File: config.mk
export PLATFORM = ihp-sg13g2
export DESIGN_NAME = spi_target
export DESIGN_NICKNAME = d
export VERILOG_FILES = /design/src/rtl/spi_target.sv
export SDC_FILE = /design/constraint.sdc
export NUM_CORES = 1
export LEC_CHECK = 0
export ABC_AREA = 0
export BUFFER_PORTS_ARGS = -buffer_cell sg13g2_buf_4
export CORE_MARGIN = 20
export CORE_UTILIZATION = 54
export CTS_CLUSTER_DIAMETER = 100
export CTS_CLUSTER_SIZE = 8
export DETAILED_ROUTE_END_ITERATION = 6
export PLACE_DENSITY = 0.8
export SYNTH_ARGS = -nofsm -noshare
export SYNTH_HDL_FRONTEND = slang
export SYNTH_SLANG_ARGS = --single-unit
File: constraint.sdc
create_clock -name clk_i -period 1.25 [get_ports clk_i]
set_input_delay 0.25 -clock clk_i [delete_from_list [all_inputs] [get_ports clk_i]]
set_output_delay 0.25 -clock clk_i [all_outputs]
set_load 0.05 [all_outputs]
File: src/rtl/spi_target.sv
// SPI mode-0 target: synchronises SCK/CS/COPI into clk_i, shifts 8-bit frames,
// and exchanges bytes through a ready/valid rx holding register and tx port.
//
// state | meaning
// IDLE  | chip select released, CIPO parked high, edges ignored
// SHIFT | chip select asserted, shifting bytes in and out
module spi_target #(
    parameter logic [7:0] FillByte   = 8'hFF,
    parameter int         SyncStages = 2
) (
    input  logic       clk_i,
    input  logic       rst_i,
    input  logic       spi_sck_i,
    input  logic       spi_cs_ni,
    input  logic       spi_copi_i,
    output logic       spi_cipo_o,
    output logic       spi_cipo_en_o,
    output logic [7:0] rx_data_o,
    output logic       rx_valid_o,
    input  logic       rx_ready_i,
    input  logic [7:0] tx_data_i,
    input  logic       tx_valid_i,
    output logic       tx_ready_o,
    output logic       active_o,
    output logic       rx_overflow_o,
    output logic       tx_underrun_o
);

    typedef enum logic {
        IDLE  = 1'b0,
        SHIFT = 1'b1
    } state_t;

    state_t state_q, state_d;

    logic [SyncStages-1:0] sck_sync, cs_sync, copi_sync, sync_fill;
    logic                  sck_s, cs_s, copi_s;
    logic                  sck_prev, cs_prev, cs_armed;
    logic                  sck_rise, sck_fall, cs_fall, cs_rise;

    logic [7:0] tx_shift, rx_shift;
    logic [2:0] bit_cnt;
    logic       byte_done;
    logic       load_tx;

    assign sck_s  = sck_sync[SyncStages-1];
    assign cs_s   = cs_sync[SyncStages-1];
    assign copi_s = copi_sync[SyncStages-1];

    // A CS already low when reset releases is not a fresh edge: only arm the
    // falling-edge detector once a genuinely sampled high has been seen.
    always_ff @(posedge clk_i or posedge rst_i) begin
        if (rst_i) begin
            sck_sync  <= '0;
            cs_sync   <= '1;
            copi_sync <= '0;
            sync_fill <= '0;
            sck_prev  <= 1'b0;
            cs_prev   <= 1'b1;
            cs_armed  <= 1'b0;
        end else begin
            sck_sync  <= {sck_sync[SyncStages-2:0], spi_sck_i};
            cs_sync   <= {cs_sync[SyncStages-2:0], spi_cs_ni};
            copi_sync <= {copi_sync[SyncStages-2:0], spi_copi_i};
            sync_fill <= {sync_fill[SyncStages-2:0], 1'b1};
            sck_prev  <= sck_s;
            cs_prev   <= cs_s;
            if (sync_fill[SyncStages-1] && cs_s) begin
                cs_armed <= 1'b1;
            end
        end
    end

    assign sck_rise = sck_s & ~sck_prev;
    assign sck_fall = ~sck_s & sck_prev;
    assign cs_fall  = cs_armed & cs_prev & ~cs_s;
    assign cs_rise  = cs_s & ~cs_prev;

    always_ff @(posedge clk_i or posedge rst_i) begin
        if (rst_i) begin
            state_q <= IDLE;
        end else begin
            state_q <= state_d;
        end
    end

    always_comb begin
        state_d = state_q;
        unique case (state_q)
            IDLE:    if (cs_fall) state_d = SHIFT;
            SHIFT:   if (cs_rise) state_d = IDLE;
            default: state_d = IDLE;
        endcase
    end

    // A byte completing as CS rises is still delivered, but no tx byte is
    // fetched for a frame that has already ended.
    assign load_tx = ((state_q == IDLE) && cs_fall) || (byte_done && (state_q == SHIFT));

    always_ff @(posedge clk_i or posedge rst_i) begin
        if (rst_i) begin
            tx_shift   <= '0;
            rx_shift   <= '0;
            bit_cnt    <= '0;
            byte_done  <= 1'b0;
            rx_data_o  <= '0;
            rx_valid_o <= 1'b0;
        end else begin
            byte_done <= 1'b0;

            if (load_tx) begin
                tx_shift <= tx_valid_i ? tx_data_i : FillByte;
            end else if ((state_q == SHIFT) && sck_fall && (bit_cnt != 3'd0)) begin
                tx_shift <= {tx_shift[6:0], 1'b0};
            end

            if ((state_q == IDLE) && cs_fall) begin
                bit_cnt <= '0;
            end else if (state_q == SHIFT) begin
                if (sck_rise) begin
                    rx_shift  <= {rx_shift[6:0], copi_s};
                    bit_cnt   <= bit_cnt + 3'd1;
                    byte_done <= (bit_cnt == 3'd7);
                end
                if (cs_rise) begin
                    bit_cnt <= '0;
                end
            end

            if (byte_done && (!rx_valid_o || rx_ready_i)) begin
                rx_data_o  <= rx_shift;
                rx_valid_o <= 1'b1;
            end else if (rx_valid_o && rx_ready_i) begin
                rx_valid_o <= 1'b0;
            end
        end
    end

    assign tx_ready_o    = load_tx & tx_valid_i;
    assign tx_underrun_o = load_tx & ~tx_valid_i;
    assign rx_overflow_o = byte_done & rx_valid_o & ~rx_ready_i;
    assign active_o      = (state_q == SHIFT);
    assign spi_cipo_en_o = active_o;
    assign spi_cipo_o    = active_o ? tx_shift[7] : 1'b1;

endmodule

==> results of run 1 <==
[what timing repair did]
action | CTS | global route
hold buffers | 0 | 0
pin swaps | 2 | 3
resized for setup | 0 | 2
cloned | 0 | 0
endpoints found under the setup margin | 2 | 2
setup buffers | 1 | 2
[layer usage]
layer,up-vias,part of all wire,GRT usage
Metal3,60,0.40,0.0769
Metal4,0,0.060,0
Metal2,525,0.54,0.149
Metal1,596,-,-
Metal5,-,0,0
[worst register-to-register path: cells and delay by family (launching register included)]
family / cells / stage delay [ns]
AO/OA/AOI/OAI: 3 / 0.33
AND/OR/NAND/NOR: 1 / 0.13
buffers and inverters: 2 / 0.29
flip-flops: 1 / 0.18
[logic make-up (layout without fill, tap and decap cells)]
logic type      after synthesis  in the layout  share of synthesized area
other cells                   1              1                    0.00239
mux                          16             16                     0.0956
buf+inv                      14             67                     0.0454
simple gates                 40             40                      0.115
flops                        41             41                      0.662
compound gates               23             23                     0.0794
[metrics by stage]
stage                     setup TNS, ns  hold slack, ns  setup WS (ns)  instances
after detailed placement              0           0.185          0.145        169
after floorplan                       0           0.184         0.0778        135
after global routing            -0.0181          0.0859        -0.0181        188
after global placement                0           0.184          0.228        169
after CTS                             0           0.100        0.00115        186
final                                 0           0.112         0.0425        188
[final timing paths]
| check | to | slack, ns | cells after the start |
|---|---|---|---|
| max reg2reg | tx_shift[6]$_DFFE_PP0P_ | 0.19 | 6 |
| min reg2reg | copi_sync[1]$_DFF_PP0_ | 0.20 | 0 |
| max | tx_underrun_o | 0.04 | 4 |
| min in group asynchronous | rx_shift[4]$_DFFE_PP0P_ | 0.36 | 3 |
| max in group asynchronous | rx_shift[6]$_DFFE_PP0P_ | 0.60 | 4 |
| min | copi_sync[0]$_DFF_PP0_ | 0.11 | 1 |
[flip-flops by register name, summed over array words and instances (netlist names)]
signal,count
active_o,1
bit_cnt,3
byte_done,1
copi_sync,2
cs_armed,1
cs_prev,1
cs_sync,2
rx_data_o,8
rx_shift,8
rx_valid_o,1
sck_prev,1
sck_sync,2
sync_fill,2
tx_shift,8
[cell usage in the layout, fill, tap and decap left out]
cell type,n
sg13g2_a21o_1,1
sg13g2_a21oi_1,10
sg13g2_a221oi_1,3
sg13g2_a22oi_1,7
sg13g2_and2_1,1
sg13g2_and3_1,1
sg13g2_buf_1,13
sg13g2_buf_2,1
sg13g2_buf_4,37
sg13g2_buf_8,2
sg13g2_dfrbpq_1,40
sg13g2_dfrbpq_2,1
sg13g2_inv_1,14
sg13g2_mux2_1,16
sg13g2_nand2_1,16
sg13g2_nand2_2,1
sg13g2_nand2b_1,2
sg13g2_nand3_1,2
sg13g2_nand3b_1,1
sg13g2_nand4_1,1
sg13g2_nor2_1,2
sg13g2_nor2b_1,10
sg13g2_nor2b_2,1
sg13g2_nor4_1,1
sg13g2_o21ai_1,2
sg13g2_or3_1,1
sg13g2_tiehi,1
[power groups by stage]
| stage | Combinational (W) | Clock, W | Sequential, W |
|---|---|---|---|
| 2_1_floorplan | 0.000220 | 0 | 0.00215 |
| 3_3_place_gp | 0.000291 | 0 | 0.00217 |
| 3_5_place_dp | 0.000308 | 0 | 0.00218 |
| 4_1_cts | 0.000311 | 0.000600 | 0.00216 |
| 5_1_grt | 0.000345 | 0.000648 | 0.00218 |
| 6_report | 0.000312 | 0.000575 | 0.00216 |
[cell type report]
class | count | area (um2)
Inverter | 7 | 38.1
Clock buffer | 9 | 131
Fill cell | 240 | 1680
Clock inverter | 7 | 38.1
Timing Repair Buffer | 44 | 557
Tie cell | 1 | 7.26
Multi-Input combinational cell | 79 | 882
Sequential cell | 41 | 2010
==> results.rst, run 1 <==
.. list-table::
   :header-rows: 1

   * - Metric
     - Value
   * - Initial DRC count
     - 126
   * - Wire length on Metal4
     - 286 um
   * - Worst setup EP type
     - output port
   * - Most frequently used cell type in the post-synthesis netlist
     - sg13g2_dfrbpq_1
   * - Register clock-pin slew on the reported worst setup and hold paths
     - 0.04 ns
   * - Starting density of the core
     - 0.568
   * - Detail Route Metal3 WL
     - 1900 um
   * - Fraction of power consumed by combinational cells
     - 0.102
   * - Buffer and inverter count on the worst path
     - 1
   * - Placed standard-cell area
     - 0.00346 mm2
   * - Utilization after layout
     - 0.686
   * - Part of the Yosys area used for sequential elements
     - 0.662
   * - CP max-delay cell
     - sg13g2_dfrbpq_1
   * - Critical path startpoint
     - cs_prev$_DFF_PP1_
   * - Pins over their fanout limit
     - 0
   * - Synthesized area
     - 0.00304 mm2
   * - Number of antenna-violating nets in the routed design
     - 0
   * - TritonCTS buffer count
     - 9
   * - Mapped Nets
     - 150
   * - Relative slew margins
     - 0.881
   * - Initial DRT Pass Iterations
     - 4
   * - Clock insertion delay at the later pin of the skew report
     - 0.22 ns
   * - Max-cap violation count
     - 0
   * - Commonest cells post-synth
     - sg13g2_dfrbpq_1 (41), sg13g2_mux2_1 (16), sg13g2_nand2_1 (16)
   * - Via count
     - 1181
   * - Deepest clock path buffer count
     - 2
   * - HPWL after DPL
     - 3640 um
   * - Switching power total
     - 0.000539 W
   * - Cell Chain, Critical Path
     - nand3b_1 -> o21ai_1 -> nor2b_2 -> buf_8
   * - Global-route wire length before repair
     - 7520 um
   * - Total wire length after detailed routing
     - 4750 um
   * - Tap cells
     - 0
   * - Standard cell core area
     - 0.00534 mm2
   * - Mean instance size in the synthesized netlist
     - 22.5 um2
   * - Portion of total power attributed to the clock network
     - 0.189
   * - Startpoint of the tightest hold check path
     - spi_copi_i
   * - Required time reported for the critical path endpoint
     - 1.00 ns
   * - Global Route Usage Sum
     - 0.0542
   * - Port-buffer cells
     - 29
   * - Tcrit/Tclk final
     - 0.966
   * - Final net count
     - 198
   * - Pin count of the biggest net entering global routing
     - 9
   * - Number of remaining DRC errors
     - 0
   * - Biggest fanout along the worst timing path
     - 3
   * - Number of distinct library cells after synthesis
     - 26
   * - Vias per inst
     - 6.28
   * - Die Wd
     - 115 um
   * - Gate count of the mapped netlist
     - 135
   * - Clock sink count
     - 41
   * - Worst-case clock skew
     - 0.00572 ns
   * - Fraction of final layout cells sized beyond drive strength 1
     - 0.229
   * - I/O pin count
     - 30
   * - Root Driver
     - sg13g2_buf_4
   * - Routability-driven placement congestion ratio
     - 0.474
   * - Share of the synthesized area in the top cell type
     - 0.662
   * - Top area cells in the synthesized netlist
     - sg13g2_dfrbpq_1 (66%), sg13g2_mux2_1 (9.6%), sg13g2_nand2_1 (3.8%)
   * - Yosys reg bits
     - 41
   * - Sw Ratio
     - 0.177
   * - Rows
     - 19
   * - Global route overflow
     - 0
   * - Number of antenna violations at the first check in global routing
     - 0
   * - Leakage power summed over all cells
     - 132 nW
   * - Unrepaired setup endpoints after global routing
     - true
   * - Via count of the first global-routing pass
     - 1161
   * - Worst supply voltage drop on vdd
     - 8090 uV
   * - Start-to-end type of the worst setup path
     - register to output port
   * - Type of element launching the critical path
     - register
   * - Shortest period the worst path allows
     - 1.21 ns
   * - Synth Flop Type
     - sg13g2_dfrbpq_1
   * - Number of hold violations in the final report
     - 0
   * - Final number of setup-violating endpoints
     - 0
   * - Avg WL per Cell
     - 25.3 um
   * - Worst-margin pin slew
     - 0.299 ns
   * - Upper clock frequency limit
     - 828 MHz
   * - Syn. warnings
     - 1
   * - Min-delay worst type
     - input port to register
   * - Die Ht
     - 115 um
   * - Internal power contribution
     - 0.00251 W
   * - Maximum single-stage delay on the critical path
     - 0.18 ns
   * - Part of the total power dissipated in sequential elements
     - 0.709
   * - Layout overhead on the synthesized area
     - 20.7%
   * - Pins over their slew limit
     - 0
   * - Arr. time, crit path
     - 0.96 ns
   * - TritonCTS clock tree
     - done
   * - Count of H-tree levels built during CTS
     - 3
   * - Diode count
     - 0
   * - Die area
     - 0.0132 mm2
   * - Wire length the detailed router placed on Metal2
     - 2570 um
   * - Status
     - finished, final reports clean
   * - Areal power density over the cells
     - 832 mW/mm2
   * - Biggest area consumer among synthesized cells
     - sg13g2_dfrbpq_1
   * - RR Startpoint
     - cs_prev$_DFF_PP1_
   * - Family of cells with the greatest summed delay on the critical path
     - simple AND/OR/NAND/NOR gates
   * - Power consumption
     - 0.00305 W
   * - Final non-filler cell area
     - 0.00366 mm2
Power figures use the tool's default switching activity.
==> inputs of run 2 (changes only) <==
--- a/config.mk
+++ b/config.mk
@@ -12,6 +12,7 @@
 export CTS_CLUSTER_DIAMETER = 100
 export CTS_CLUSTER_SIZE = 8
 export DETAILED_ROUTE_END_ITERATION = 6
+export GPL_TIMING_DRIVEN = 0
 export PLACE_DENSITY = 0.8
 export SYNTH_ARGS = -nofsm -noshare
 export SYNTH_HDL_FRONTEND = slang
==> run 2 against run 1 <==
- largest cell class unchanged
- sequential power hardly changed
- die area stayed put
- the run now ends with setup timing unresolved
- cell area is 2.5% higher
- clock power is 1% lower
- largest power group unchanged
- non-clock buffer count is 8 higher
- maximum frequency is 12% lower
==> results.rst, run 2 (synthesis results as in run 1) <==
.. list-table::
   :header-rows: 1

   * - Metric
     - Value
   * - Violated checks
     - setup timing
   * - Worst-margin pin slew
     - 0.240 ns
   * - Type of element launching the critical path
     - register
   * - Most frequent cells in the layout
     - sg13g2_dfrbpq_1 (41), sg13g2_buf_4 (37), sg13g2_buf_1 (17)
   * - Vias per inst
     - 5.84
   * - Final number of setup-violating endpoints
     - 2
   * - Sw Ratio
     - 0.175
   * - Global route overflow
     - 0
   * - Initial DRT Pass Iterations
     - 4
   * - Post-Place Worst Slack
     - -0.401 ns
   * - Global Route Usage Sum
     - 0.0535
   * - Final worst-path setup slack
     - -0.116 ns
   * - Port-buffer cells
     - 29
   * - Tcrit/Tclk final
     - 1.09
   * - Detail Route Metal3 WL
     - 1900 um
   * - Relative slew margins
     - 0.904
   * - Shortest period the worst path allows
     - 1.37 ns
   * - Layout overhead on the synthesized area
     - 23.7%
   * - TritonCTS clock tree
     - done
   * - Die area
     - 0.0132 mm2
   * - Total wire length after detailed routing
     - 4750 um
   * - Standard cell core area
     - 0.00534 mm2
   * - Deepest clock path buffer count
     - 2
   * - Status
     - complete, but fails checks
   * - Fraction of power consumed by combinational cells
     - 0.107
   * - Internal power contribution
     - 0.00252 W
   * - Pins over their fanout limit
     - 0
   * - Rows
     - 19
   * - Fraction of final layout cells sized beyond drive strength 1
     - 0.235
   * - Max-cap violation count
     - 0
   * - Final net count
     - 206
   * - Most common cell after layout, fill and taps aside
     - sg13g2_dfrbpq_1
   * - Switching power total
     - 0.000533 W
   * - Die Ht
     - 115 um
   * - I/O pin count
     - 30
   * - Register-to-Register Setup Slack
     - 0.09 ns
   * - Unrepaired setup endpoints after global routing
     - true
   * - Tap cells
     - 0
   * - Biggest fanout along the worst timing path
     - 3
   * - Register clock-pin slew on the reported worst setup and hold paths
     - 0.04 ns
   * - Pins over their slew limit
     - 0
   * - Die Wd
     - 115 um
   * - Wire length on Metal4
     - 106 um
   * - Part of the total power dissipated in sequential elements
     - 0.707
   * - Root Driver
     - sg13g2_buf_4
   * - Upper clock frequency limit
     - 732 MHz
   * - Avg WL per Cell
     - 24.2 um
   * - Worst-case clock skew
     - 0.00297 ns
   * - Cts-stage hold buffer count
     - 0
   * - Areal power density over the cells
     - 813 mW/mm2
   * - Number of antenna-violating nets in the routed design
     - 0
   * - Initial DRC count
     - 105
   * - Count of H-tree levels built during CTS
     - 3
   * - Number of hold violations in the final report
     - 0
   * - Via count
     - 1144
   * - Diode count
     - 0
   * - Clock insertion delay at the later pin of the skew report
     - 0.22 ns
   * - Pin count of the biggest net entering global routing
     - 9
   * - Start-to-end type of the worst setup path
     - register to output port
   * - Via count of the first global-routing pass
     - 1174
   * - Min-delay worst type
     - input port to register
   * - Worst setup EP type
     - output port
   * - Number of remaining DRC errors
     - 0
   * - Global-route wire length before repair
     - 7430 um
   * - Final setup TNS
     - -0.217 ns
   * - Wire length the detailed router placed on Metal2
     - 2740 um
   * - Clock sink count
     - 41
   * - HPWL after DPL
     - 3630 um
   * - TritonCTS buffer count
     - 9
   * - Starting density of the core
     - 0.568
   * - Portion of total power attributed to the clock network
     - 0.186
   * - Largest registers
     - rx_data_o: 8 flops, rx_shift: 8 flops, tx_shift: 8 flops
   * - Number of antenna violations at the first check in global routing
     - 0
   * - Arr. time, crit path
     - 1.12 ns
   * - Routability-driven placement congestion ratio
     - 0.473
   * - Worst supply voltage drop on vdd
     - 7830 uV
   * - Required time reported for the critical path endpoint
     - 1.00 ns
   * - Leakage power summed over all cells
     - 130 nW
run 2: cell types whose count changed in the layout (fill, tap and decap cells not counted), sizes merged:
cell / change
buf: +8
run 2: layout make-up:
type                    instances  area, um2
inverters                       7       38.1
multi-input cells              79        882
tie cells                       1       7.26
clock buffers                   9        131
flip-flops and latches         41       2010
plain buffers                   5       39.9
repair buffers                 47        611
clock inverters                 7       38.1
fillers                       223       1590
run 2: power groups by stage:
stage	clock (W)	combinational (W)	sequential [W]
2_1_floorplan	0	0.000220	0.00215
4_1_cts	0.000584	0.000322	0.00216
3_3_place_gp	0	0.000296	0.00217
3_5_place_dp	0	0.000319	0.00218
5_1_grt	0.000638	0.000354	0.00217
6_report	0.000569	0.000326	0.00216
run 2: stage by stage:
stage          area, um2  power, W  cells  hold slack (ns)   util
2_1_floorplan       3040   0.00237    135            0.184      -
3_3_place_gp        3460   0.00247    164            0.184  0.647
3_5_place_dp        3540   0.00250    176            0.184  0.663
4_1_cts             3730   0.00306    195            0.103  0.698
5_1_grt             3760   0.00317    196           0.0842  0.703
6_report            3760   0.00305    196            0.112  0.703
run 2: critical path: stages, from the launching register on:
cell and delay, ns:
sg13g2_dfrbpq_1 0.18, sg13g2_nand3b_1 0.14, sg13g2_o21ai_1 0.16, sg13g2_buf_4 0.14, sg13g2_buf_8 0.07, sg13g2_nor2b_2 0.10, sg13g2_buf_8 0.10
run 2: path summary, 6_finish.rpt:
path	end	cells after the start	start
setup / recovery	tx_underrun_o	6	cs_prev$_DFF_PP1_
hold / removal	copi_sync[0]$_DFF_PP0_	1	spi_copi_i
setup reg to reg	tx_shift[7]$_DFFE_PP0P_	8	cs_prev$_DFF_PP1_
hold reg to reg	copi_sync[1]$_DFF_PP0_	0	copi_sync[0]$_DFF_PP0_
max in group asynchronous	rx_data_o[0]$_DFFE_PP0P_	4	rst_i
min in group asynchronous	tx_shift[7]$_DFFE_PP0P_	3	rst_i
run 2: what timing repair did:
action                                  in CTS  in global routing
setup buffers                                5                  1
endpoints found under the setup margin       8                  6
pin swaps                                    2                  0
cloned                                       0                  0
resized for setup                            7                  4
run 2: layer usage:
metal / up-vias / track usage / part of all wire
Metal5: - / 0 / 0.00042
Metal4: 2 / 0 / 0.022
Metal3: 26 / 0.0798 / 0.40
Metal2: 502 / 0.142 / 0.58
Metal1: 614 / - / -
==> inputs of run 3 (changes only) <==
--- a/config.mk
+++ b/config.mk
@@ -14,6 +14,7 @@
 export DETAILED_ROUTE_END_ITERATION = 6
 export GPL_TIMING_DRIVEN = 0
 export PLACE_DENSITY = 0.8
+export SETUP_SLACK_MARGIN = 0.2
 export SYNTH_ARGS = -nofsm -noshare
 export SYNTH_HDL_FRONTEND = slang
 export SYNTH_SLANG_ARGS = --single-unit
==> run 3 against run 2 <==
- the flow still finishes with violations (setup timing)
- combinational power increased by 8.3%
- sequential share of layout area shrank 1.6 points
- sequential power hardly changed
- routed wire length up 8.5%
- critical endpoint unchanged
- largest power group unchanged
- highest routed layer is now Metal4
==> results.rst, run 3 (synthesis results as in run 1) <==
.. list-table::
   :header-rows: 1

   * - Metric
     - Value
   * - Port-buffer cells
     - 29
   * - Tap cells
     - 0
   * - Root Driver
     - sg13g2_buf_4
   * - Final net count
     - 209
   * - Standard cell core area
     - 0.00534 mm2
   * - Fraction of final layout cells sized beyond drive strength 1
     - 0.266
   * - Die Ht
     - 115 um
   * - Status
     - complete, but fails checks
   * - Number of hold violations in the final report
     - 0
   * - Via count of the first global-routing pass
     - 1245
   * - Cell Chain, Critical Path
     - nand3b_1 -> o21ai_1 -> buf_4 -> buf_16 -> buf_16 -> buf_16 -> nor2b_2 -> buf_8
   * - Buffer and inverter count on the worst path
     - 5
   * - Final non-filler cell area
     - 0.00388 mm2
   * - Diode count
     - 0
   * - Min-delay worst type
     - input port to register
   * - Relative slew margins
     - 0.907
   * - Global-route wire length before repair
     - 8190 um
   * - Violated checks
     - setup timing
   * - Final number of setup-violating endpoints
     - 2
   * - Die Wd
     - 115 um
   * - TritonCTS buffer count
     - 9
   * - Arr. time, crit path
     - 1.18 ns
   * - Biggest fanout along the worst timing path
     - 3
   * - Total wire length after detailed routing
     - 5150 um
   * - HPWL after DPL
     - 3800 um
   * - Unrepaired setup endpoints after global routing
     - true
   * - Family of cells with the greatest summed delay on the critical path
     - buffers and inverters
   * - Upper clock frequency limit
     - 699 MHz
   * - Die area
     - 0.0132 mm2
   * - Portion of total power attributed to the clock network
     - 0.189
   * - Max-cap violation count
     - 0
   * - CP max-delay cell
     - sg13g2_dfrbpq_1
   * - Worst-margin pin slew
     - 0.232 ns
   * - Sw Ratio
     - 0.182
   * - Deepest clock path buffer count
     - 2
   * - Number of antenna violations at the first check in global routing
     - 0
   * - Fraction of power consumed by combinational cells
     - 0.114
   * - Internal power contribution
     - 0.00254 W
   * - TritonCTS clock tree
     - done
   * - Pin count of the biggest net entering global routing
     - 9
   * - Tcrit/Tclk final
     - 1.14
   * - Clock sink count
     - 41
   * - Global route overflow
     - 0
   * - Worst setup EP type
     - output port
   * - Starting density of the core
     - 0.568
   * - Leakage power summed over all cells
     - 125 nW
   * - Worst-case clock skew
     - 0.00347 ns
   * - Register clock-pin slew on the reported worst setup and hold paths
     - 0.04 ns
   * - Number of antenna-violating nets in the routed design
     - 0
   * - Cts-stage hold buffer count
     - 0
   * - Start-to-end type of the worst setup path
     - register to output port
   * - Most frequent cell on the critical path
     - sg13g2_buf_16
   * - Rows
     - 19
   * - Final worst-path setup slack
     - -0.181 ns
   * - Required time reported for the critical path endpoint
     - 1.00 ns
   * - Vias per inst
     - 6.12
   * - Clock insertion delay at the later pin of the skew report
     - 0.22 ns
   * - Most frequent cells in the layout
     - sg13g2_dfrbpq_1 (39), sg13g2_buf_4 (36), sg13g2_buf_1 (18)
   * - Number of remaining DRC errors
     - 0
   * - Shortest period the worst path allows
     - 1.43 ns
   * - Layout overhead on the synthesized area
     - 27.9%
   * - Most common cell after layout, fill and taps aside
     - sg13g2_dfrbpq_1
   * - Largest registers
     - rx_data_o: 8 flops, rx_shift: 8 flops, tx_shift: 8 flops
   * - Number of inserted filler cells in the final layout
     - 220
   * - I/O pin count
     - 30
   * - Avg WL per Cell
     - 25.9 um
   * - Placed standard-cell area
     - 0.00355 mm2
   * - Routability-driven placement congestion ratio
     - 0.482
   * - Type of element launching the critical path
     - register
   * - Post-Place Worst Slack
     - -0.374 ns
   * - Via count
     - 1217
   * - Switching power total
     - 0.000565 W
   * - Global Route Usage Sum
     - 0.0591
   * - Worst path depth
     - 8
   * - Utilization after layout
     - 0.726
   * - Initial DRT Pass Iterations
     - 4
   * - Pins over their slew limit
     - 0
   * - Worst supply voltage drop on vdd
     - 4730 uV
   * - Maximum single-stage delay on the critical path
     - 0.18 ns
   * - Count of H-tree levels built during CTS
     - 3
   * - Areal power density over the cells
     - 799 mW/mm2
   * - Part of the total power dissipated in sequential elements
     - 0.697
   * - Depth of the worst hold-timing path
     - 1
   * - Initial DRC count
     - 97
   * - Pins over their fanout limit
     - 0
   * - Worst reg-to-reg path cell count
     - 8
==> run 3: changes by cell type in the layout (fill, tap and decap cells not counted), sizes merged <==
cell,change
buf,+3
==> run 3: worst paths after layout <==
check	start	endpoint	slack, ns
hold reg to reg	copi_sync[0]$_DFF_PP0_	copi_sync[1]$_DFF_PP0_	0.20
hold / removal	spi_copi_i	copi_sync[0]$_DFF_PP0_	0.11
min in group asynchronous	rst_i	tx_shift[6]$_DFFE_PP0P_	0.36
setup reg to reg	cs_prev$_DFF_PP1_	tx_shift[0]$_DFFE_PP0P_	0.15
setup / recovery	cs_prev$_DFF_PP1_	tx_underrun_o	-0.18
max in group asynchronous	rst_i	copi_sync[0]$_DFF_PP0_	0.54
==> run 3: metal layers <==
layer   routed length (um)  track usage  vias up
Metal4                  97            0        0
Metal2                2960        0.160      571
Metal5                   0            0        -
Metal3                2100       0.0854       27
Metal1                   -            -      619
==> run 3: stage by stage <==
| step | instances | setup TNS, ns | hold WS (ns) | power [W] |
|---|---|---|---|---|
| after floorplan | 135 | 0 | 0.184 | 0.00237 |
| after global placement | 164 | 0 | 0.185 | 0.00247 |
| after detailed placement | 176 | -1.12 | 0.187 | 0.00251 |
| after CTS | 199 | -0.379 | 0.103 | 0.00311 |
| after global routing | 199 | -0.495 | 0.0879 | 0.00321 |
| final | 199 | -0.347 | 0.112 | 0.00310 |
==> run 3: power by group through the flow <==
stage / sequential [W] / clock (W) / combinational, W
3_3_place_gp: 0.00217 / 0 / 0.000297
4_1_cts: 0.00216 / 0.000599 / 0.000349
6_report: 0.00216 / 0.000587 / 0.000353
5_1_grt: 0.00218 / 0.000651 / 0.000383
3_5_place_dp: 0.00218 / 0 / 0.000325
2_1_floorplan: 0.00215 / 0 / 0.000221
==> run 3: area by class of cell <==
| cell class | count | area (um2) | share of cell area |
|---|---|---|---|
| Buffer | 7 | 99.8 | 0.0257 |
| Clock buffer | 9 | 131 | 0.0337 |
| Clock inverter | 7 | 38.1 | 0.00982 |
| Inverter | 7 | 39.9 | 0.0103 |
| Multi-Input combinational cell | 79 | 887 | 0.229 |
| Sequential cell | 41 | 2010 | 0.518 |
| Tie cell | 1 | 7.26 | 0.00187 |
| Timing Repair Buffer | 48 | 666 | 0.172 |
==> run 3: worst reg2reg max path, stage delays in order (launching register included) <==
cell             delay, ns
sg13g2_dfrbpq_1       0.18
sg13g2_nand3b_1       0.13
sg13g2_o21ai_1        0.11
sg13g2_buf_4          0.13
sg13g2_buf_16         0.07
sg13g2_buf_16         0.06
sg13g2_buf_16         0.06
sg13g2_buf_1          0.13
sg13g2_a21oi_1        0.09
==> run 3: what timing repair did <==
action | CTS | global route
gates resized for setup | 12 | 3
gates cloned | 0 | 0
setup endpoints to repair | 18 | 18
pin swaps | 2 | 1
setup buffers | 7 | 0
